<file path="src/rtl/sweep_pair_tracker_pkg.sv">
// Shared definitions for the sweep pair tracker: default widths, FSM encoding
// and the bit layout of an incoming sweep record.
package sweep_pair_tracker_pkg;

    localparam int NUM_SENSORS_DEF = 3;
    localparam int TS_WIDTH_DEF    = 17;
    localparam int ID_WIDTH_DEF    = 17;

    // Record layout: {ts[N-1], ..., ts[0], id}, id at the LSBs.
    localparam int ID_LSB = 0;

    typedef enum logic [1:0] {
        ST_IDLE   = 2'd0,
        ST_LOOKUP = 2'd1,
        ST_STORE  = 2'd2,
        ST_EMIT   = 2'd3
    } state_t;

    function automatic int ts_lsb(input int id_width, input int ts_width, input int sensor);
        return ID_LSB + id_width + sensor * ts_width;
    endfunction

endpackage

</file>
<file path="src/rtl/sweep_pair_tracker_if.sv">
// Record-in / pair-out handshake bundle for the sweep pair tracker.
// The slave modport is the tracker's view; master is the producer/consumer side.
interface sweep_pair_tracker_if #(
    parameter int NUM_SENSORS = sweep_pair_tracker_pkg::NUM_SENSORS_DEF,
    parameter int TS_WIDTH    = sweep_pair_tracker_pkg::TS_WIDTH_DEF,
    parameter int ID_WIDTH    = sweep_pair_tracker_pkg::ID_WIDTH_DEF
);
    logic [ID_WIDTH+NUM_SENSORS*TS_WIDTH-1:0] in_data;
    logic                                     in_valid;
    logic                                     in_ready;
    logic [2*NUM_SENSORS*TS_WIDTH-1:0]        out_pairs;
    logic [ID_WIDTH-1:0]                      out_id;
    logic                                     out_valid;
    logic                                     out_ready;

    modport master (
        output in_data, in_valid, out_ready,
        input  in_ready, out_pairs, out_id, out_valid
    );

    modport slave (
        input  in_data, in_valid, out_ready,
        output in_ready, out_pairs, out_id, out_valid
    );
endinterface

</file>
<file path="src/rtl/sweep_pair_tracker_slot_table.sv">
// Table of half-pairs awaiting their second sweep: parallel ID lookup with gap test,
// free/oldest slot selection for stores, and per-slot aging with expiry.
module sweep_pair_tracker_slot_table #(
    parameter int NUM_SENSORS = 3,
    parameter int TS_WIDTH    = 17,
    parameter int ID_WIDTH    = 17,
    parameter int NUM_SLOTS   = 4,
    parameter int MIN_DIFF    = 7500,
    parameter int MAX_AGE     = 2**20,
    parameter int IDX_W       = $clog2(NUM_SLOTS),
    parameter int AGE_W       = $clog2(MAX_AGE + 1)
) (
    input  logic                            clk,
    input  logic                            rst_n,
    input  logic [ID_WIDTH-1:0]             i_id,
    input  logic [NUM_SENSORS*TS_WIDTH-1:0] i_ts,
    input  logic                            i_write,
    input  logic                            i_clear,
    input  logic [IDX_W-1:0]                i_clear_idx,
    output logic                            o_hit,
    output logic [IDX_W-1:0]                o_hit_idx,
    output logic [NUM_SENSORS*TS_WIDTH-1:0] o_hit_ts,
    output logic                            o_gap_ok,
    output logic                            o_evict,
    output logic                            o_any_valid
);
    localparam logic [AGE_W-1:0]    AGE_LAST = AGE_W'(MAX_AGE - 1);
    localparam logic [AGE_W-1:0]    AGE_SAT  = AGE_W'(MAX_AGE);
    localparam logic [TS_WIDTH:0]   GAP      = (TS_WIDTH + 1)'(MIN_DIFF);

    logic [NUM_SLOTS-1:0]            r_valid;
    logic [ID_WIDTH-1:0]             r_id  [NUM_SLOTS];
    logic [NUM_SENSORS*TS_WIDTH-1:0] r_ts  [NUM_SLOTS];
    logic [AGE_W-1:0]                r_age [NUM_SLOTS];

    logic [NUM_SLOTS-1:0]   w_match;
    logic [NUM_SENSORS-1:0] w_gap;
    logic                   w_free_found;
    logic [IDX_W-1:0]       w_free_idx;
    logic [IDX_W-1:0]       w_old_idx;
    logic [AGE_W-1:0]       w_old_age;
    logic [IDX_W-1:0]       w_wr_idx;

    genvar gi;
    generate
        for (gi = 0; gi < NUM_SLOTS; gi++) begin : g_match
            assign w_match[gi] = r_valid[gi] && (r_id[gi] == i_id);
        end
        // Widened by one bit so a stored stamp near the top of range cannot wrap past the new one.
        for (gi = 0; gi < NUM_SENSORS; gi++) begin : g_gap
            assign w_gap[gi] = ({1'b0, o_hit_ts[gi*TS_WIDTH +: TS_WIDTH]} + GAP)
                             < {1'b0, i_ts[gi*TS_WIDTH +: TS_WIDTH]};
        end
    endgenerate

    always_comb begin
        o_hit_idx    = '0;
        w_free_found = 1'b0;
        w_free_idx   = '0;
        w_old_idx    = '0;
        w_old_age    = r_age[0];
        for (int i = NUM_SLOTS - 1; i >= 0; i--) begin
            if (w_match[i]) o_hit_idx = IDX_W'(i);
            if (!r_valid[i]) begin
                w_free_found = 1'b1;
                w_free_idx   = IDX_W'(i);
            end
        end
        for (int i = 1; i < NUM_SLOTS; i++) begin
            if (r_age[i] > w_old_age) begin
                w_old_age = r_age[i];
                w_old_idx = IDX_W'(i);
            end
        end
    end

    assign o_hit       = |w_match;
    assign o_hit_ts    = r_ts[o_hit_idx];
    assign o_gap_ok    = &w_gap;
    assign o_evict     = !w_free_found;
    assign o_any_valid = |r_valid;
    assign w_wr_idx    = w_free_found ? w_free_idx : w_old_idx;

    always_ff @(posedge clk or negedge rst_n) begin
        if (!rst_n) begin
            r_valid <= '0;
            for (int i = 0; i < NUM_SLOTS; i++) begin
                r_id[i]  <= '0;
                r_ts[i]  <= '0;
                r_age[i] <= '0;
            end
        end else begin
            for (int i = 0; i < NUM_SLOTS; i++) begin
                if (i_write && (w_wr_idx == IDX_W'(i))) begin
                    r_valid[i] <= 1'b1;
                    r_id[i]    <= i_id;
                    r_ts[i]    <= i_ts;
                    r_age[i]   <= '0;
                end else if (i_clear && (i_clear_idx == IDX_W'(i))) begin
                    r_valid[i] <= 1'b0;
                    r_age[i]   <= '0;
                end else if (r_valid[i]) begin
                    if (r_age[i] == AGE_LAST) begin
                        r_valid[i] <= 1'b0;
                        r_age[i]   <= AGE_SAT;
                    end else begin
                        r_age[i] <= r_age[i] + 1'b1;
                    end
                end
            end
        end
    end
endmodule

</file>
<file path="src/rtl/sweep_pair_tracker.sv">
// Pairs successive sweep records of the same base-station ID into first/second sets,
// with drop accounting and an idle heartbeat; slot storage lives in the slot table.
module sweep_pair_tracker
    import sweep_pair_tracker_pkg::*;
#(
    parameter int NUM_SENSORS = NUM_SENSORS_DEF,
    parameter int TS_WIDTH    = TS_WIDTH_DEF,
    parameter int ID_WIDTH    = ID_WIDTH_DEF,
    parameter int NUM_SLOTS   = 4,
    parameter int MIN_DIFF    = 7500,
    parameter int MAX_AGE     = 2**20
) (
    input  logic                clk_72MHz,
    input  logic                reset_n,
    sweep_pair_tracker_if.slave bus,
    output logic [15:0]         drop_count,
    output logic                idle_led
);
    localparam int TSV_W  = NUM_SENSORS * TS_WIDTH;
    localparam int REC_W  = ID_WIDTH + TSV_W;
    localparam int PAIR_W = 2 * TSV_W;
    localparam int IDX_W  = (NUM_SLOTS > 1) ? $clog2(NUM_SLOTS) : 1;

    state_t              r_state, w_state_next;
    logic [REC_W-1:0]    r_rec;
    logic [PAIR_W-1:0]   r_out_pairs;
    logic [ID_WIDTH-1:0] r_out_id;
    logic                r_out_valid;
    logic [15:0]         r_drop;
    logic [25:0]         r_idle_cnt;

    logic                w_accept, w_write, w_clear, w_drop;
    logic                w_hit, w_gap_ok, w_evict, w_any_valid;
    logic [IDX_W-1:0]    w_hit_idx;
    logic [TSV_W-1:0]    w_hit_ts;
    logic [ID_WIDTH-1:0] w_rec_id;
    logic [TSV_W-1:0]    w_rec_ts;
    logic [PAIR_W-1:0]   w_pairs;

    assign w_rec_id = r_rec[ID_LSB +: ID_WIDTH];
    assign w_rec_ts = r_rec[ts_lsb(ID_WIDTH, TS_WIDTH, 0) +: TSV_W];
    assign w_accept = (r_state == ST_IDLE) && bus.in_valid;

    sweep_pair_tracker_slot_table #(
        .NUM_SENSORS (NUM_SENSORS),
        .TS_WIDTH    (TS_WIDTH),
        .ID_WIDTH    (ID_WIDTH),
        .NUM_SLOTS   (NUM_SLOTS),
        .MIN_DIFF    (MIN_DIFF),
        .MAX_AGE     (MAX_AGE),
        .IDX_W       (IDX_W)
    ) u_table (
        .clk         (clk_72MHz),
        .rst_n       (reset_n),
        .i_id        (w_rec_id),
        .i_ts        (w_rec_ts),
        .i_write     (w_write),
        .i_clear     (w_clear),
        .i_clear_idx (w_hit_idx),
        .o_hit       (w_hit),
        .o_hit_idx   (w_hit_idx),
        .o_hit_ts    (w_hit_ts),
        .o_gap_ok    (w_gap_ok),
        .o_evict     (w_evict),
        .o_any_valid (w_any_valid)
    );

    // Output layout interleaves per sensor, sensor 0 at the MSBs: {first0, second0, first1, ...}.
    genvar gi;
    generate
        for (gi = 0; gi < NUM_SENSORS; gi++) begin : g_pair
            localparam int HI = 2 * (NUM_SENSORS - gi) * TS_WIDTH - 1;
            assign w_pairs[HI -: TS_WIDTH]            = w_hit_ts[gi*TS_WIDTH +: TS_WIDTH];
            assign w_pairs[HI - TS_WIDTH -: TS_WIDTH] = r_rec[ts_lsb(ID_WIDTH, TS_WIDTH, gi) +: TS_WIDTH];
        end
    endgenerate

    always_comb begin
        w_state_next = r_state;
        w_write      = 1'b0;
        w_clear      = 1'b0;
        w_drop       = 1'b0;
        case (r_state)
            ST_IDLE: begin
                if (w_accept) w_state_next = ST_LOOKUP;
            end
            ST_LOOKUP: begin
                if (w_hit && w_gap_ok) begin
                    w_clear      = 1'b1;
                    w_state_next = ST_EMIT;
                end else if (w_hit) begin
                    w_drop       = 1'b1;
                    w_state_next = ST_IDLE;
                end else begin
                    w_state_next = ST_STORE;
                end
            end
            ST_STORE: begin
                w_write      = 1'b1;
                w_drop       = w_evict;
                w_state_next = ST_IDLE;
            end
            ST_EMIT: begin
                if (bus.out_ready) w_state_next = ST_IDLE;
            end
            default: w_state_next = ST_IDLE;
        endcase
    end

    always_ff @(posedge clk_72MHz or negedge reset_n) begin
        if (!reset_n) begin
            r_state     <= ST_IDLE;
            r_rec       <= '0;
            r_out_pairs <= '0;
            r_out_id    <= '0;
            r_out_valid <= 1'b0;
            r_drop      <= '0;
            r_idle_cnt  <= '0;
        end else begin
            r_state <= w_state_next;
            if (w_accept) r_rec <= bus.in_data;
            // The hit slot is consumed on the same edge the pair is captured, so it cannot expire first.
            if (w_clear) begin
                r_out_pairs <= w_pairs;
                r_out_id    <= w_rec_id;
                r_out_valid <= 1'b1;
            end else if ((r_state == ST_EMIT) && bus.out_ready) begin
                r_out_valid <= 1'b0;
            end
            if (w_drop && (r_drop != 16'hFFFF)) r_drop <= r_drop + 16'd1;
            if ((r_state == ST_IDLE) && !w_any_valid) r_idle_cnt <= r_idle_cnt + 26'd1;
            else                                       r_idle_cnt <= '0;
        end
    end

    assign bus.in_ready  = (r_state == ST_IDLE);
    assign bus.out_pairs = r_out_pairs;
    assign bus.out_id    = r_out_id;
    assign bus.out_valid = r_out_valid;
    assign drop_count    = r_drop;
    assign idle_led      = r_idle_cnt[25];
endmodule

</file>
<file path="src/flat_wrapper.sv">
// flat-port wrapper written by rule: the top's interface ports become plain ports
module sweep_pair_tracker_flat import sweep_pair_tracker_pkg::*;
#(
    parameter int NUM_SENSORS = NUM_SENSORS_DEF,
    parameter int TS_WIDTH    = TS_WIDTH_DEF,
    parameter int ID_WIDTH    = ID_WIDTH_DEF,
    parameter int NUM_SLOTS   = 4,
    parameter int MIN_DIFF    = 7500,
    parameter int MAX_AGE     = 2**20
)
  (clk_72MHz, reset_n, drop_count, idle_led, bus_in_data, bus_in_valid, bus_out_ready, bus_in_ready, bus_out_pairs, bus_out_id, bus_out_valid);
  sweep_pair_tracker_if #(.NUM_SENSORS(NUM_SENSORS), .TS_WIDTH(TS_WIDTH), .ID_WIDTH(ID_WIDTH)) bus_i ();
  input  logic clk_72MHz;
  input  logic reset_n;
  output logic [15:0] drop_count;
  output logic idle_led;
  input wire logic [$bits(bus_i.in_data)-1:0] bus_in_data;
  input wire logic [$bits(bus_i.in_valid)-1:0] bus_in_valid;
  input wire logic [$bits(bus_i.out_ready)-1:0] bus_out_ready;
  output wire logic [$bits(bus_i.in_ready)-1:0] bus_in_ready;
  output wire logic [$bits(bus_i.out_pairs)-1:0] bus_out_pairs;
  output wire logic [$bits(bus_i.out_id)-1:0] bus_out_id;
  output wire logic [$bits(bus_i.out_valid)-1:0] bus_out_valid;
  assign bus_i.in_data = bus_in_data;
  assign bus_i.in_valid = bus_in_valid;
  assign bus_i.out_ready = bus_out_ready;
  assign bus_in_ready = bus_i.in_ready;
  assign bus_out_pairs = bus_i.out_pairs;
  assign bus_out_id = bus_i.out_id;
  assign bus_out_valid = bus_i.out_valid;
  sweep_pair_tracker #(.NUM_SENSORS(NUM_SENSORS), .TS_WIDTH(TS_WIDTH), .ID_WIDTH(ID_WIDTH), .NUM_SLOTS(NUM_SLOTS), .MIN_DIFF(MIN_DIFF), .MAX_AGE(MAX_AGE)) u_core (.clk_72MHz(clk_72MHz), .reset_n(reset_n), .bus(bus_i), .drop_count(drop_count), .idle_led(idle_led));
endmodule
</file>
<file path="config.mk">
export PLATFORM = ihp-sg13g2
export DESIGN_NAME = sweep_pair_tracker_flat
export DESIGN_NICKNAME = d
export VERILOG_FILES = /design/src/rtl/sweep_pair_tracker_pkg.sv /design/src/rtl/sweep_pair_tracker_if.sv /design/src/rtl/sweep_pair_tracker_slot_table.sv /design/src/rtl/sweep_pair_tracker.sv /design/src/flat_wrapper.sv
export SDC_FILE = /design/constraint.sdc
export NUM_CORES = 1
export LEC_CHECK = 0
export BUFFER_PORTS_ARGS = -buffer_cell sg13g2_buf_2
export CORE_MARGIN = 35
export CORE_UTILIZATION = 30
export DETAILED_ROUTE_END_ITERATION = 8
export GPL_ROUTABILITY_DRIVEN = 0
export PLACE_DENSITY = 0.48
export SYNTH_ARGS = -nofsm -noshare
export SYNTH_HDL_FRONTEND = slang
export SYNTH_SLANG_ARGS = --single-unit
</file>
<file path="constraint.sdc">
create_clock -name clk_72MHz -period 4.2 [get_ports clk_72MHz]
set_input_delay 0 -clock clk_72MHz [delete_from_list [all_inputs] [get_ports clk_72MHz]]
set_output_delay 0 -clock clk_72MHz [all_outputs]
set_load 0.05 [all_outputs]
</file>
Word-level counts from Yosys, hierarchy flattened
Cells that the tools add are included.
Widths: inputs -> output; s select.
{"block": "op_classes", "n_addsub": 9, "magnitude_cmp": 7, "n_eq_ne": 20, "n_mux": 67, "bitwise_logic": 1, "n_reduce_logical": 31}
{"cell": "$mux 21", "count": 18}
{"cell": "$bmux 51 s2", "count": 1}
{"cell": "$mux 51", "count": 2}
{"cell": "$add 21x1->21 const B", "count": 4}
{"cell": "$eq 21x20->1 const B", "count": 4}
{"cell": "$eq 17x17->1", "count": 4}
{"cell": "$gt 21x21->1", "count": 3}
{"cell": "$add 17x13->18 const B", "count": 3}
{"cell": "$lt 18x17->1", "count": 3}
{"cell": "$mux 2", "count": 15}
{"cell": "$mux 1", "count": 28}
{"cell": "$add 26x1->26 const B", "count": 1}
{"cell": "$mux 26", "count": 1}
{"cell": "$logic_and 1x1->1", "count": 17}
{"cell": "$add 16x1->16 const B", "count": 1}
{"cell": "$ne 16x16->1 const B", "count": 1}
{"cell": "$eq 2x2->1 const B", "count": 6}
{"cell": "$reduce_bool 3->1", "count": 4}
{"cell": "$pmux 2 s4", "count": 1}
{"cell": "$reduce_or 4->1", "count": 2}
{"cell": "$eq 2x1->1 const B", "count": 3}
{"cell": "$logic_not 2->1", "count": 3}
{"cell": "$ge 3x3->1 const B", "count": 1}
{"cell": "$not 2->3", "count": 1}
{"cell": "other kinds (7)", "count": 8}
{"block": "word_totals", "register_bits": 592, "inputBits": 72, "output_inout_bits": 138, "wordCells": 155}

Logic depth before layout (Yosys ltp)
Gate-level depths: netlist (run 1).
{"block": "depth", "depth_word": 19, "mapped_depth": 33, "ltp_nobuf": 19}

Modules after synthesis
From an unflattened synthesis (run 1), not the netlist that was laid out.
{"block": "unflattened", "hier_cells": 3259, "hier_area_um2": 60610.1}
{"module": "sweep_pair_tracker_slot_table", "n_inst": 1, "cells_each": 2611, "area_each_um2": 43427.7, "seq_area_each_um2": 17636.0}
{"module": "sweep_pair_tracker", "n_inst": 1, "cells_each": 648, "area_each_um2": 17182.3, "seq_area_each_um2": 11365.4}

Worst setup path after synthesis (run 1)
Ideal clock, no wire load.
{"block": "synth_path", "path_kind": "register to register", "start": "register u_core.u_table.r_age[61] in the netlist's numbering", "end": "register u_core.u_table.r_id[14] in the netlist's numbering", "t_arrival_ps": 3701, "required_ps": 4078, "path_slack_ps": 377, "stages_incl_launch_ff": 31, "path_buffers": 12, "period_less_slack_ps": 3823, "cell_sequence": "dfrbpq_1 > buf_8 > xnor2_1 > nand4_1 > or4_1 > or4_1 > buf_4 > o21ai_1 > buf_8 > buf_16 > nor2_1 > buf_4 > buf_8 > or3_1 > nand3_1 > and3_2 > buf_4 > buf_8 > mux2_1 > nor4_1 > mux2_1 > or3_1 > or4_1 > o21ai_1 > buf_2 > or2_1 > buf_4 > a21o_1 > buf_8 > buf_4 > mux2_1"}
{"block": "synth_between", "elab_chain_cells": 9, "elab_cells_between_ends": 11, "classes_between": "order compare: 3; eq/ne: 1; mux: 6; reduce/logical: 1"}
{"item": "start: declaration", "line_no": "sweep_pair_tracker_slot_table.sv:34", "text": "logic [AGE_W-1:0] r_age [NUM_SLOTS];"}
{"item": "start signal: indexed assignment", "line_no": "sweep_pair_tracker_slot_table.sv:107", "text": "r_age[i] <= r_age[i] + 1'b1;"}
{"item": "$gt 21x21->1", "line_no": "sweep_pair_tracker_slot_table.sv:70", "text": "if (r_age[i] > w_old_age) begin"}
{"item": "$mux 21", "line_no": "sweep_pair_tracker_slot_table.sv:70"}
{"item": "$gt 21x21->1", "line_no": "sweep_pair_tracker_slot_table.sv:70"}
{"item": "$mux 21", "line_no": "sweep_pair_tracker_slot_table.sv:70"}
{"item": "$gt 21x21->1", "line_no": "sweep_pair_tracker_slot_table.sv:70"}
{"item": "$mux 2 *", "line_no": "sweep_pair_tracker_slot_table.sv:70"}
{"item": "$mux 2 *", "line_no": "sweep_pair_tracker_slot_table.sv:82", "text": "assign w_wr_idx = w_free_found ? w_free_idx : w_old_idx;"}
{"item": "$eq 2x2->1 *", "line_no": "sweep_pair_tracker_slot_table.sv:94", "text": "if (i_write && (w_wr_idx == IDX_W'(i))) begin"}
{"item": "$logic_and 1x1->1 *", "line_no": "sweep_pair_tracker_slot_table.sv:94"}
{"item": "end signal: indexed assignment", "line_no": "sweep_pair_tracker_slot_table.sv:96", "text": "r_id[i] <= i_id;"}
{"item": "end: declaration", "line_no": "sweep_pair_tracker_slot_table.sv:32", "text": "logic [ID_WIDTH-1:0] r_id [NUM_SLOTS];"}
Every way passes the cells marked *; elsewhere a longest branch is shown, timed or not.
A chain may end at the register's enable or synchronous reset.

Worst setup path in the final report (run 1)
{"block": "layout_path", "start": "register u_core.u_table.r_age[47] in the netlist's numbering", "end": "register u_core.u_table.r_ts[76] in the netlist's numbering"}
{"block": "layout_between", "elab_chain_cells": 9, "elab_cells_between_ends": 11, "classes_between": "order compare: 3; eq/ne: 1; mux: 6; reduce/logical: 1"}
{"item": "$gt 21x21->1", "line_no": "sweep_pair_tracker_slot_table.sv:70"}
{"item": "$mux 21", "line_no": "sweep_pair_tracker_slot_table.sv:70"}
{"item": "$gt 21x21->1", "line_no": "sweep_pair_tracker_slot_table.sv:70"}
{"item": "$mux 21", "line_no": "sweep_pair_tracker_slot_table.sv:70"}
{"item": "$gt 21x21->1", "line_no": "sweep_pair_tracker_slot_table.sv:70"}
{"item": "$mux 2 *", "line_no": "sweep_pair_tracker_slot_table.sv:70"}
{"item": "$mux 2 *", "line_no": "sweep_pair_tracker_slot_table.sv:82"}
{"item": "$eq 2x2->1 *", "line_no": "sweep_pair_tracker_slot_table.sv:94"}
{"item": "$logic_and 1x1->1 *", "line_no": "sweep_pair_tracker_slot_table.sv:94"}
{"item": "end signal: indexed assignment", "line_no": "sweep_pair_tracker_slot_table.sv:97", "text": "r_ts[i] <= i_ts;"}
{"item": "end: declaration", "line_no": "sweep_pair_tracker_slot_table.sv:33", "text": "logic [NUM_SENSORS*TS_WIDTH-1:0] r_ts [NUM_SLOTS];"}
Marks and branches as above.

==> impl_metrics.env, run 1 <==
export IMPL_grt_antenna_before_repair=1
export IMPL_area_growth_pct=22.6
export IMPL_drtAntennaViolNets=0
export IMPL_gr_usage_metal2_pct=15.6
export IMPL_via_per_inst=6.32
export IMPL_start_util_pct=30.5
export IMPL_wl_per_cell_um=35.2
export IMPL_sw_frac_of_total_pct=29.4
export IMPL_io_pins=210
export IMPL_core_area_um2=195000
export IMPL_synth_area_top_cells="dfrbpq_1 49%, mux2_1 14%, xnor2_1 4.2%"
export IMPL_path_common_cell="a221oi_1"
export IMPL_maxSlewViolCount=0
export IMPL_grt_pass1_wl_um=206000
export IMPL_drv_fanout=1
export IMPL_clockBufferDepth=3
export IMPL_cts_tree="built"
export IMPL_r2r_slack_ps=-110
export IMPL_postSynthAreaPerCell_um2=18.5
export IMPL_rsz0062_at_grt="yes"
export IMPL_postSynthCellCount=3213
export IMPL_metal3_usage_pct=11.5
export IMPL_hold_depth=3
export IMPL_timing_slew_headroom_pct=73.0
export IMPL_hold_path_class="in2reg"
export IMPL_grt_pass1_vias=26800
export IMPL_dp_hpwl_um=110000
export IMPL_powerDensity_nw_per_um2=403
export IMPL_firstDrtPassIters=5
export IMPL_tightestPinTransition_ps=676
export IMPL_finClkSkew_ps=12.1
export IMPL_num_rows=116
export IMPL_synth_ff_type="dfrbpq_1"
export IMPL_dr_total_vias=25400
export IMPL_antenna_cells=0
export IMPL_cp_end_kind="flop"
export IMPL_slowest_stage="or4_1"
export IMPL_crit_path_max_incr_delay_ps=260
export IMPL_netlist_area_um2=59400
export IMPL_gr_total_overflow=0
export IMPL_netlist_top_cells_count="592 x dfrbpq_1, 446 x mux2_1, 205 x buf_1"
export IMPL_min_period_ps=4310
export IMPL_cts_clk_slew_worst_paths_ps=30
export IMPL_drt_iter0_markers=1105
export IMPL_vdd_drop_max_mv=16.1
export IMPL_synth_top_area_share_pct=48.8
export IMPL_pre_cts_ws_ps=-139
export IMPL_hold_viol=0
export IMPL_syn_nets=3285
export IMPL_cp_data_arrival_time_ps=4540
export IMPL_violations="max-fanout violations, negative setup slack"
export IMPL_clkSinkCount=592
export IMPL_cp_required_ps=4430
export IMPL_numCtsBuffers=91
export IMPL_reg2reg_from="u_core.u_table.r_age[47]"
export IMPL_die_area_um2=265000
export IMPL_fin_ws_ps=-113
export IMPL_synth_top_area_cell="dfrbpq_1"
export IMPL_synth_seq_cells=592
export IMPL_drc=0
export IMPL_grtUsagemetal4_pct=0.0618
export IMPL_combPwrFrac_pct=44.0
export IMPL_critical_path_max_fanout=8
export IMPL_nNetsFinal=4090
export IMPL_switching_power_uw=8620
export IMPL_grt_max_degree=17
export IMPL_crit_path_start_kind="flop"
export IMPL_ff_latch_area_um2=29000
export IMPL_drive_gt1_share_pct=17.5
export IMPL_setup_violations=136
export IMPL_synth_most_common_cell="dfrbpq_1"
export IMPL_ys_types=36
export IMPL_period_share_pct=103
export IMPL_whs_endpoint="u_core.r_state[0]"
export IMPL_fp_dieW_um=515
export IMPL_power_frac_seq_pct=38.6
export IMPL_post_route_util_pct=37.3
export IMPL_fill_cells=12100
export IMPL_yosys_warnings=1
export IMPL_fmax_mhz=232
export IMPL_p_leak_uw=8.19
export IMPL_htree_levels=4
export IMPL_place_port_buffers=209
export IMPL_wirelength_um=141000
export IMPL_tap_cell_count=0
export IMPL_status="finished, violations left"
export IMPL_die_y_um=515
export IMPL_top_usage_layer="Metal2"
export IMPL_root_buffer="buf_16"
export IMPL_timing_rr_end="u_core.u_table.r_ts[76]"
export IMPL_p_total_uw=29300
export IMPL_fin_setup_tns_ps=-7250
export IMPL_clk_latency_ps=350
export IMPL_worst_setup_path_type="reg2reg"
export IMPL_ys_seq_area_share_pct=48.8
export IMPL_power_frac_clock_pct=17.5
export IMPL_ff2ff_path_depth=28
export IMPL_grt_usage_pct=6.70
export IMPL_cap_violations=0
export IMPL_min_from="bus_in_valid"
export IMPL_internal_power_uw=20700
export IMPL_multi_input_area_um2=26200
## through the flow
| step | instances | hold slack, ps | instance area, um2 |
|---|---|---|---|
| 2_1_floorplan | 3213 | 87.8 | 59400 |
| 3_3_place_gp | 3728 | 192 | 63800 |
| 3_5_place_dp | 3728 | 193 | 63800 |
| 4_1_cts | 3903 | 87.6 | 69500 |
| 5_1_grt | 4022 | 88.1 | 72800 |
| 6_report | 4022 | 105 | 72800 |
## power by group through the flow
| stage | Combinational [uW] | Clock (uW) | Sequential, uW |
|---|---|---|---|
| 2_1_floorplan | 8480 | 0 | 10600 |
| 6_report | 12900 | 5120 | 11300 |
| 3_5_place_dp | 11100 | 0 | 11400 |
| 3_3_place_gp | 11100 | 0 | 11400 |
| 4_1_cts | 11300 | 5180 | 11300 |
| 5_1_grt | 13900 | 5400 | 11500 |
## cell families (layout without fill, tap and decap cells)
group | Yosys count | in the layout | synth area share [%]
compound gates | 443 | 443 | 7.80
xor+xnor | 237 | 237 | 5.79
buf+inv | 493 | 1302 | 8.21
flops | 592 | 592 | 48.8
mux | 446 | 446 | 13.6
simple gates | 1002 | 1002 | 15.8
## flip-flops by register name (all words and copies together), names as in the netlist
name and count:
u_core.bus.out_id 17, u_core.bus.out_pairs 102, u_core.bus.out_valid 1, u_core.drop_count 16, u_core.r_idle_cnt 26, u_core.r_rec 68
u_core.r_state 2, u_core.u_table.r_age 84, u_core.u_table.r_id 68, u_core.u_table.r_ts 204, u_core.u_table.r_valid 4
## worst max-delay path by stage
stage                             start  depth (start not counted)                        to  slack, ps
3_5_place_dp           u_core.r_rec[13]                         27  u_core.bus.out_pairs[27]       -140
4_1_cts        u_core.u_table.r_age[46]                         26   u_core.u_table.r_ts[94]          2
6_report       u_core.u_table.r_age[47]                         28   u_core.u_table.r_ts[76]       -110
3_3_place_gp           u_core.r_rec[16]                         25  u_core.bus.out_pairs[27]       -120
5_1_grt        u_core.u_table.r_age[47]                         28  u_core.u_table.r_ts[100]       -280
2_1_floorplan  u_core.u_table.r_age[61]                         30   u_core.u_table.r_id[14]        380
## worst max-delay path, delay by kind of cell, from the launching register on
family	cells	cell delay [ps]
AND/OR/NAND/NOR	10	1370
multiplexers	1	150
buffers and inverters	9	1020
AO/OA/AOI/OAI	8	1470
flip-flops	1	180
## layer usage
| metal | vias to the layer above | routed length (um) |
|---|---|---|
| Metal5 | - | 42 |
| Metal2 | 11900 | 74000 |
| Metal1 | 13200 | - |
| Metal3 | 333 | 65400 |
| Metal4 | 6 | 2080 |
## final cells by class
type | count | area share, %
clock buffers | 97 | 6.04
inverters | 102 | 0.762
multi-input cells | 2128 | 35.9
flip-flops and latches | 592 | 39.9
repair buffers | 1103 | 17.4
## cell usage in the layout, fill, tap and decap left out, types with 15 or more instances in the layout
cell	netlist	final
o21ai_1	128	128
dfrbpq_2	0	23
nand3_1	126	126
or2_1	24	24
and2_1	52	50
a221oi_1	56	56
nor2_1	156	155
nor4_2	19	31
dfrbpq_1	592	569
dlygate4sd3_1	0	69
nand2_1	191	191
nor3_2	5	61
buf_8	37	81
buf_16	8	149
or3_1	16	16
a21o_1	50	48
or4_1	15	15
a22oi_1	67	67
xor2_1	67	67
and3_1	28	28
nand2b_1	49	48
nor3_1	125	69
nand4_1	84	84
buf_2	82	307
buf_1	205	571
xnor2_1	170	170
and4_1	21	19
a21oi_1	140	129
nor4_1	30	18
nor2b_1	44	40
buf_4	59	23
mux2_1	446	446
inv_1	102	102
## timing repair
item / CTS / global route
setup buffers: 9 / 125
pin swaps: 14 / 152
hold buffers: 69 / 0
resized for setup: 9 / 272
hold endpoints to repair: 71 / 0
endpoints found under the setup margin: 384 / 498
Note: power is estimated with default switching activity, not from simulation.
==> run 2: changes to the inputs <==
--- a/config.mk
+++ b/config.mk
@@ -13,4 +13,5 @@
 export PLACE_DENSITY = 0.48
 export SYNTH_ARGS = -nofsm -noshare
 export SYNTH_HDL_FRONTEND = slang
+export SYNTH_HIERARCHICAL = 1
 export SYNTH_SLANG_ARGS = --single-unit
==> impl_metrics.env, run 2 <==
export IMPL_die_y_um=519
export IMPL_crit_path_max_incr_delay_ps=250
export IMPL_cts_clk_slew_worst_paths_ps=20
export IMPL_htree_levels=4
export IMPL_critPathBufInv=44
export IMPL_tightestPinTransition_ps=479
export IMPL_antenna_cells=0
export IMPL_setup_violations=224
export IMPL_synth_area_top_cells="dfrbpq_1 48%, mux2_1 16%, xnor2_1 4.1%"
export IMPL_hold_path_class="in2reg"
export IMPL_cts_tree="built"
export IMPL_violations="max-fanout violations, negative setup slack"
export IMPL_dr_total_vias=25700
export IMPL_p_leak_uw=8.47
export IMPL_cp_data_arrival_time_ps=4790
export IMPL_drc=0
export IMPL_syn_nets=3331
export IMPL_wl_per_cell_um=34.2
export IMPL_grt_max_degree=17
export IMPL_clk_latency_ps=360
export IMPL_cp_end_kind="flop"
export IMPL_ys_seq_area_share_pct=47.8
export IMPL_fp_dieW_um=519
export IMPL_p_total_uw=26000
export IMPL_wl_metal2_um=70500
export IMPL_wl_metal3_um=66800
export IMPL_crit_path_start_kind="flop"
export IMPL_synth_seq_cells=592
export IMPL_final_cell_mix="583 x buf_1, 577 x dfrbpq_1, 526 x mux2_1"
export IMPL_cp_required_ps=4440
export IMPL_netlist_area_um2=60600
export IMPL_synth_ff_type="dfrbpq_1"
export IMPL_drive_gt1_share_pct=15.9
export IMPL_clockBufferDepth=3
export IMPL_die_area_um2=270000
export IMPL_grt_usage_pct=6.56
export IMPL_synth_most_common_cell="dfrbpq_1"
export IMPL_numCtsBuffers=92
export IMPL_fmax_mhz=220
export IMPL_status="finished, violations left"
export IMPL_grt_pass1_wl_um=207000
export IMPL_critical_path_top_delay_family="buffers and inverters"
export IMPL_grt_antenna_before_repair=1
export IMPL_yosys_warnings=5
export IMPL_vdd_drop_max_mv=6.69
export IMPL_pre_cts_ws_ps=-897
export IMPL_via_per_inst=6.29
export IMPL_area_growth_pct=21.2
export IMPL_min_period_ps=4550
export IMPL_finClkSkew_ps=22.0
export IMPL_period_share_pct=108
export IMPL_drv_fanout=1
export IMPL_place_port_buffers=209
export IMPL_worst_setup_path_type="reg2reg"
export IMPL_firstDrtPassIters=5
export IMPL_core_area_um2=200000
export IMPL_path_common_cell="buf_1"
export IMPL_maxSlewViolCount=0
export IMPL_layout_commonest_cell="buf_1"
export IMPL_wl_metal4_um=2830
export IMPL_fin_ws_ps=-351
export IMPL_tap_cell_count=0
export IMPL_cap_violations=0
export IMPL_root_buffer="buf_16"
export IMPL_io_pins=210
export IMPL_critical_path_max_fanout=6
export IMPL_postSynthAreaPerCell_um2=18.6
export IMPL_drtAntennaViolNets=0
export IMPL_slowest_stage="nand4_1"
export IMPL_wirelength_um=140000
export IMPL_largest_reg_flops=204
export IMPL_rsz0062_at_grt="yes"
export IMPL_hold_viol=0
export IMPL_timing_slew_headroom_pct=80.9
export IMPL_clkSinkCount=592
export IMPL_ys_types=40
export IMPL_synth_top_area_cell="dfrbpq_1"
export IMPL_gr_total_overflow=0
export IMPL_drt_iter0_markers=1089
export IMPL_regMostFlops="u_core/u_table/r_ts"
export IMPL_grt_pass1_vias=27500
export IMPL_nNetsFinal=4158
export IMPL_start_util_pct=30.2
export IMPL_dp_hpwl_um=110000
export IMPL_netlist_top_cells_count="592 x dfrbpq_1, 526 x mux2_1, 212 x buf_1"
export IMPL_powerDensity_nw_per_um2=353
export IMPL_num_rows=118
export IMPL_synth_top_area_share_pct=47.8
export IMPL_postSynthCellCount=3259
export IMPL_timing_hold_ws_ps=197
export IMPL_fin_setup_tns_ps=-49740
## run 2: changes by cell type in the layout (fill, tap and decap cells not counted), sizes merged, moves of 19 or more
cell / before / now
nand2b: 50 / 29
nand3: 126 / 159
a21o: 50 / 31
a22oi: 67 / 47
o21ai: 128 / 183
mux2: 446 / 527
a21oi: 142 / 101
and3: 29 / 93
nor2: 157 / 134
nor3: 130 / 70
nand2: 191 / 169
inv: 102 / 147
## run 2: kinds of logic after synthesis
group / synth area share (%)
AND/OR/NAND/NOR: 15.3
flip-flops: 47.8
multiplexers: 15.8
buffers and inverters: 8.52
AO/OA/AOI/OAI: 6.86
XOR/XNOR: 5.68
## run 2: area by class of cell
type | count | area [um2]
Clock inverter | 2 | 10.9
Clock buffer | 98 | 4450
Multi-Input combinational cell | 2139 | 26800
Sequential cell | 592 | 29000
Inverter | 145 | 791
Fill cell | 12400 | 127000
Timing Repair Buffer | 1116 | 12400
## run 2: path summary, 6_finish.rpt
path | start | to | slack, ps | depth (start not counted)
worst max-delay path | u_core/r_rec[13] | u_core/bus.out_pairs[89] | -350 | 53
worst min-delay path | bus_in_data[21] | u_core/r_rec[21] | 200 | 3
worst max register to register | u_core/r_rec[13] | u_core/bus.out_pairs[89] | -350 | 53
worst min register to register | u_core/drop_count[9] | u_core/drop_count[9] | 290 | 1
max in group asynchronous | reset_n | u_core/bus.out_pairs[77] | 2640 | 7
min in group asynchronous | reset_n | u_core/bus.out_pairs[42] | 370 | 3
## run 2: metal layers
metal / global-route usage (%) / up-vias / part of all wire [%]
Metal1: - / 13400 / -
Metal2: 14.9 / 11900 / 50
Metal3: 11.5 / 374 / 48
Metal4: 0.146 / 0 / 2.0
Metal5: 0 / - / 0
## run 2: report_power, final
group	internal, uW	switching [uW]	total, uW
Sequential	10200	991	11200
Clock	3390	1790	5190
Combinational	5150	4440	9590
Total	18700	7220	26000
## run 2: metrics by stage
step,instances,utilization [%],instance area (um2)
6_report,4092,36.7,73500
5_1_grt,4092,36.7,73500
4_1_cts,4067,36.4,72900
3_5_place_dp,3816,32.7,65500
3_3_place_gp,3816,32.7,65500
2_1_floorplan,3259,-,60600
## run 2: tightest hold or removal path, delay by kind of cell
| family | cells | cell delay, ps |
|---|---|---|
| buffers and inverters | 2 | 410 |
| multiplexers | 1 | 80 |
## run 2: what timing repair did
| action | 4_1_cts | 5_1_grt |
|---|---|---|
| endpoints found under the setup margin | 290 | 498 |
| endpoints found under the hold margin | 79 | 0 |
| setup buffers | 93 | 60 |
| pin swaps | 55 | 61 |
| hold buffers | 70 | 0 |
| gates resized for setup | 142 | 50 |
==> run 3: changes to the inputs <==
--- a/config.mk
+++ b/config.mk
@@ -8,6 +8,7 @@
 export BUFFER_PORTS_ARGS = -buffer_cell sg13g2_buf_2
 export CORE_MARGIN = 35
 export CORE_UTILIZATION = 30
+export CTS_BUF_LIST = sg13g2_buf_4
 export DETAILED_ROUTE_END_ITERATION = 8
 export GPL_ROUTABILITY_DRIVEN = 0
 export PLACE_DENSITY = 0.48
==> impl_metrics.env, run 3 (synthesized netlist as in run 2, its figures left out) <==
export IMPL_status="finished, violations left"
export IMPL_violations="max-fanout violations, negative setup slack"
export IMPL_tightestPinTransition_ps=490
export IMPL_stdcell_count=4264
export IMPL_period_share_pct=108
export IMPL_critical_path_max_fanout=8
export IMPL_maxSlewViolCount=0
export IMPL_cp_required_ps=4660
export IMPL_clkSinkCount=592
export IMPL_grt_usage_pct=6.60
export IMPL_largest_reg_flops=204
export IMPL_via_per_inst=6.16
export IMPL_place_port_buffers=209
export IMPL_gr_total_overflow=0
export IMPL_setup_violations=221
export IMPL_dr_total_vias=26300
export IMPL_final_cell_mix="588 x buf_1, 575 x dfrbpq_1, 526 x mux2_1"
export IMPL_io_pins=210
export IMPL_hold_path_class="in2reg"
export IMPL_die_y_um=519
export IMPL_cts_clk_slew_worst_paths_ps=50
export IMPL_fp_dieW_um=519
export IMPL_internal_power_uw=16500
export IMPL_nNetsFinal=4268
export IMPL_wl_per_cell_um=33.1
export IMPL_cp_data_arrival_time_ps=4980
export IMPL_dp_cells=3816
export IMPL_drt_iter0_markers=1136
export IMPL_fmax_mhz=221
export IMPL_root_buffer="buf_4"
export IMPL_grt_pass1_vias=27900
export IMPL_grt_max_degree=17
export IMPL_dp_hpwl_um=110000
export IMPL_timing_slew_headroom_pct=80.5
export IMPL_start_util_pct=30.2
export IMPL_firstDrtPassIters=5
export IMPL_p_leak_uw=8.44
export IMPL_hold_viol=0
export IMPL_finClkSkew_ps=37.9
export IMPL_numCtsBuffers=129
export IMPL_die_area_um2=270000
export IMPL_layout_commonest_cell="buf_1"
export IMPL_fin_ws_ps=-315
export IMPL_crit_path_max_incr_delay_ps=240
export IMPL_slowest_stage="nor4_2"
export IMPL_cp_end_kind="flop"
export IMPL_path_common_cell="buf_1"
export IMPL_drive_gt1_share_pct=16.8
export IMPL_switching_power_uw=6940
export IMPL_num_rows=118
export IMPL_area_growth_pct=19.8
export IMPL_powerDensity_nw_per_um2=324
export IMPL_wl_metal2_um=71300
export IMPL_sw_frac_of_total_pct=29.5
export IMPL_drc=0
export IMPL_wirelength_um=141000
export IMPL_drtAntennaViolNets=0
export IMPL_clockBufferDepth=3
export IMPL_power_frac_seq_pct=47.4
export IMPL_core_area_um2=200000
export IMPL_grt_antenna_before_repair=2
export IMPL_pre_cts_ws_ps=-897
export IMPL_worst_setup_path_type="reg2reg"
export IMPL_regMostFlops="u_core/u_table/r_ts"
export IMPL_cts_tree="built"
export IMPL_htree_levels=4
export IMPL_vdd_drop_max_mv=7.18
export IMPL_drv_fanout=1
export IMPL_grt_pass1_wl_um=209000
export IMPL_combPwrFrac_pct=41.2
export IMPL_power_frac_clock_pct=11.4
export IMPL_wl_metal4_um=2940
export IMPL_antenna_cells=0
export IMPL_clk_latency_ps=580
export IMPL_wl_metal3_um=66800
export IMPL_min_period_ps=4520
export IMPL_tap_cell_count=0
export IMPL_cap_violations=0
export IMPL_crit_path_start_kind="flop"
export IMPL_rsz0062_at_grt="yes"
==> run 3: path summary, 6_finish.rpt <==
| path | startpoint | end | slack (ps) | cells past startpoint |
|---|---|---|---|---|
| worst max-delay path | u_core/r_rec[13] | u_core/bus.out_pairs[89] | -320 | 52 |
| worst min-delay path | bus_out_ready | u_core/r_state[0] | 100 | 4 |
| worst max register to register | u_core/r_rec[13] | u_core/bus.out_pairs[89] | -320 | 52 |
| worst min register to register | u_core/drop_count[9] | u_core/drop_count[9] | 310 | 1 |
| max in group asynchronous | reset_n | u_core/drop_count[1] | 2880 | 7 |
| min in group asynchronous | reset_n | u_core/bus.out_pairs[40] | 150 | 3 |
==> run 3: area by class of cell <==
cell class / count / area, um2
clock buffers: 129 / 1870
repair buffers: 1189 / 13600
multi-input cells: 2139 / 26900
inverters: 145 / 791
clock inverters: 70 / 459
fillers: 12600 / 128000
flip-flops and latches: 592 / 29000
==> run 3: what timing repair did <==
item,4_1_cts,5_1_grt
hold buffers,139,0
setup buffers,83,49
pin swaps,74,50
gates resized for setup,148,59
endpoints found under the setup margin,406,498
endpoints found under the hold margin,92,0
==> run 3: worst max-delay path: cells and delay by family, from the launching register on <==
kind            cells  cell delay, ps
buf+inv            44            3130
compound gates      1              80
mux                 1             100
xor+xnor            1             120
simple gates        5             740
flops               1             210
==> run 3: metal layers <==
layer / track usage (%) / part of all wire (%) / vias to the layer above
Metal5: 0 / 0.012 / -
Metal4: 0.190 / 2.1 / 4
Metal3: 11.5 / 47 / 403
Metal2: 15.0 / 51 / 12100
Metal1: - / - / 13700
==> run 3: stage by stage <==
stage          util (%)  hold WS [ps]  total power (uW)  cell area, um2  TNS, ps
6_report           36.2           102             23500           72600   -34500
5_1_grt            36.2          31.1             24900           72600  -199320
4_1_cts            35.9          49.2             23500           71900   -34770
3_5_place_dp       32.7           193             20400           65500  -171750
3_3_place_gp       32.7           191             20400           65500  -171660
2_1_floorplan         -          84.9             17700           60600        0
==> run 3: power by group through the flow <==
stage | logic, uW | clock network (uW) | registers (uW)
floorplan | 7050 | 0 | 10700
global placement | 9180 | 0 | 11300
detailed placement | 9180 | 0 | 11200
CTS | 9580 | 2720 | 11200
global route | 10600 | 2980 | 11300
finish | 9670 | 2690 | 11100
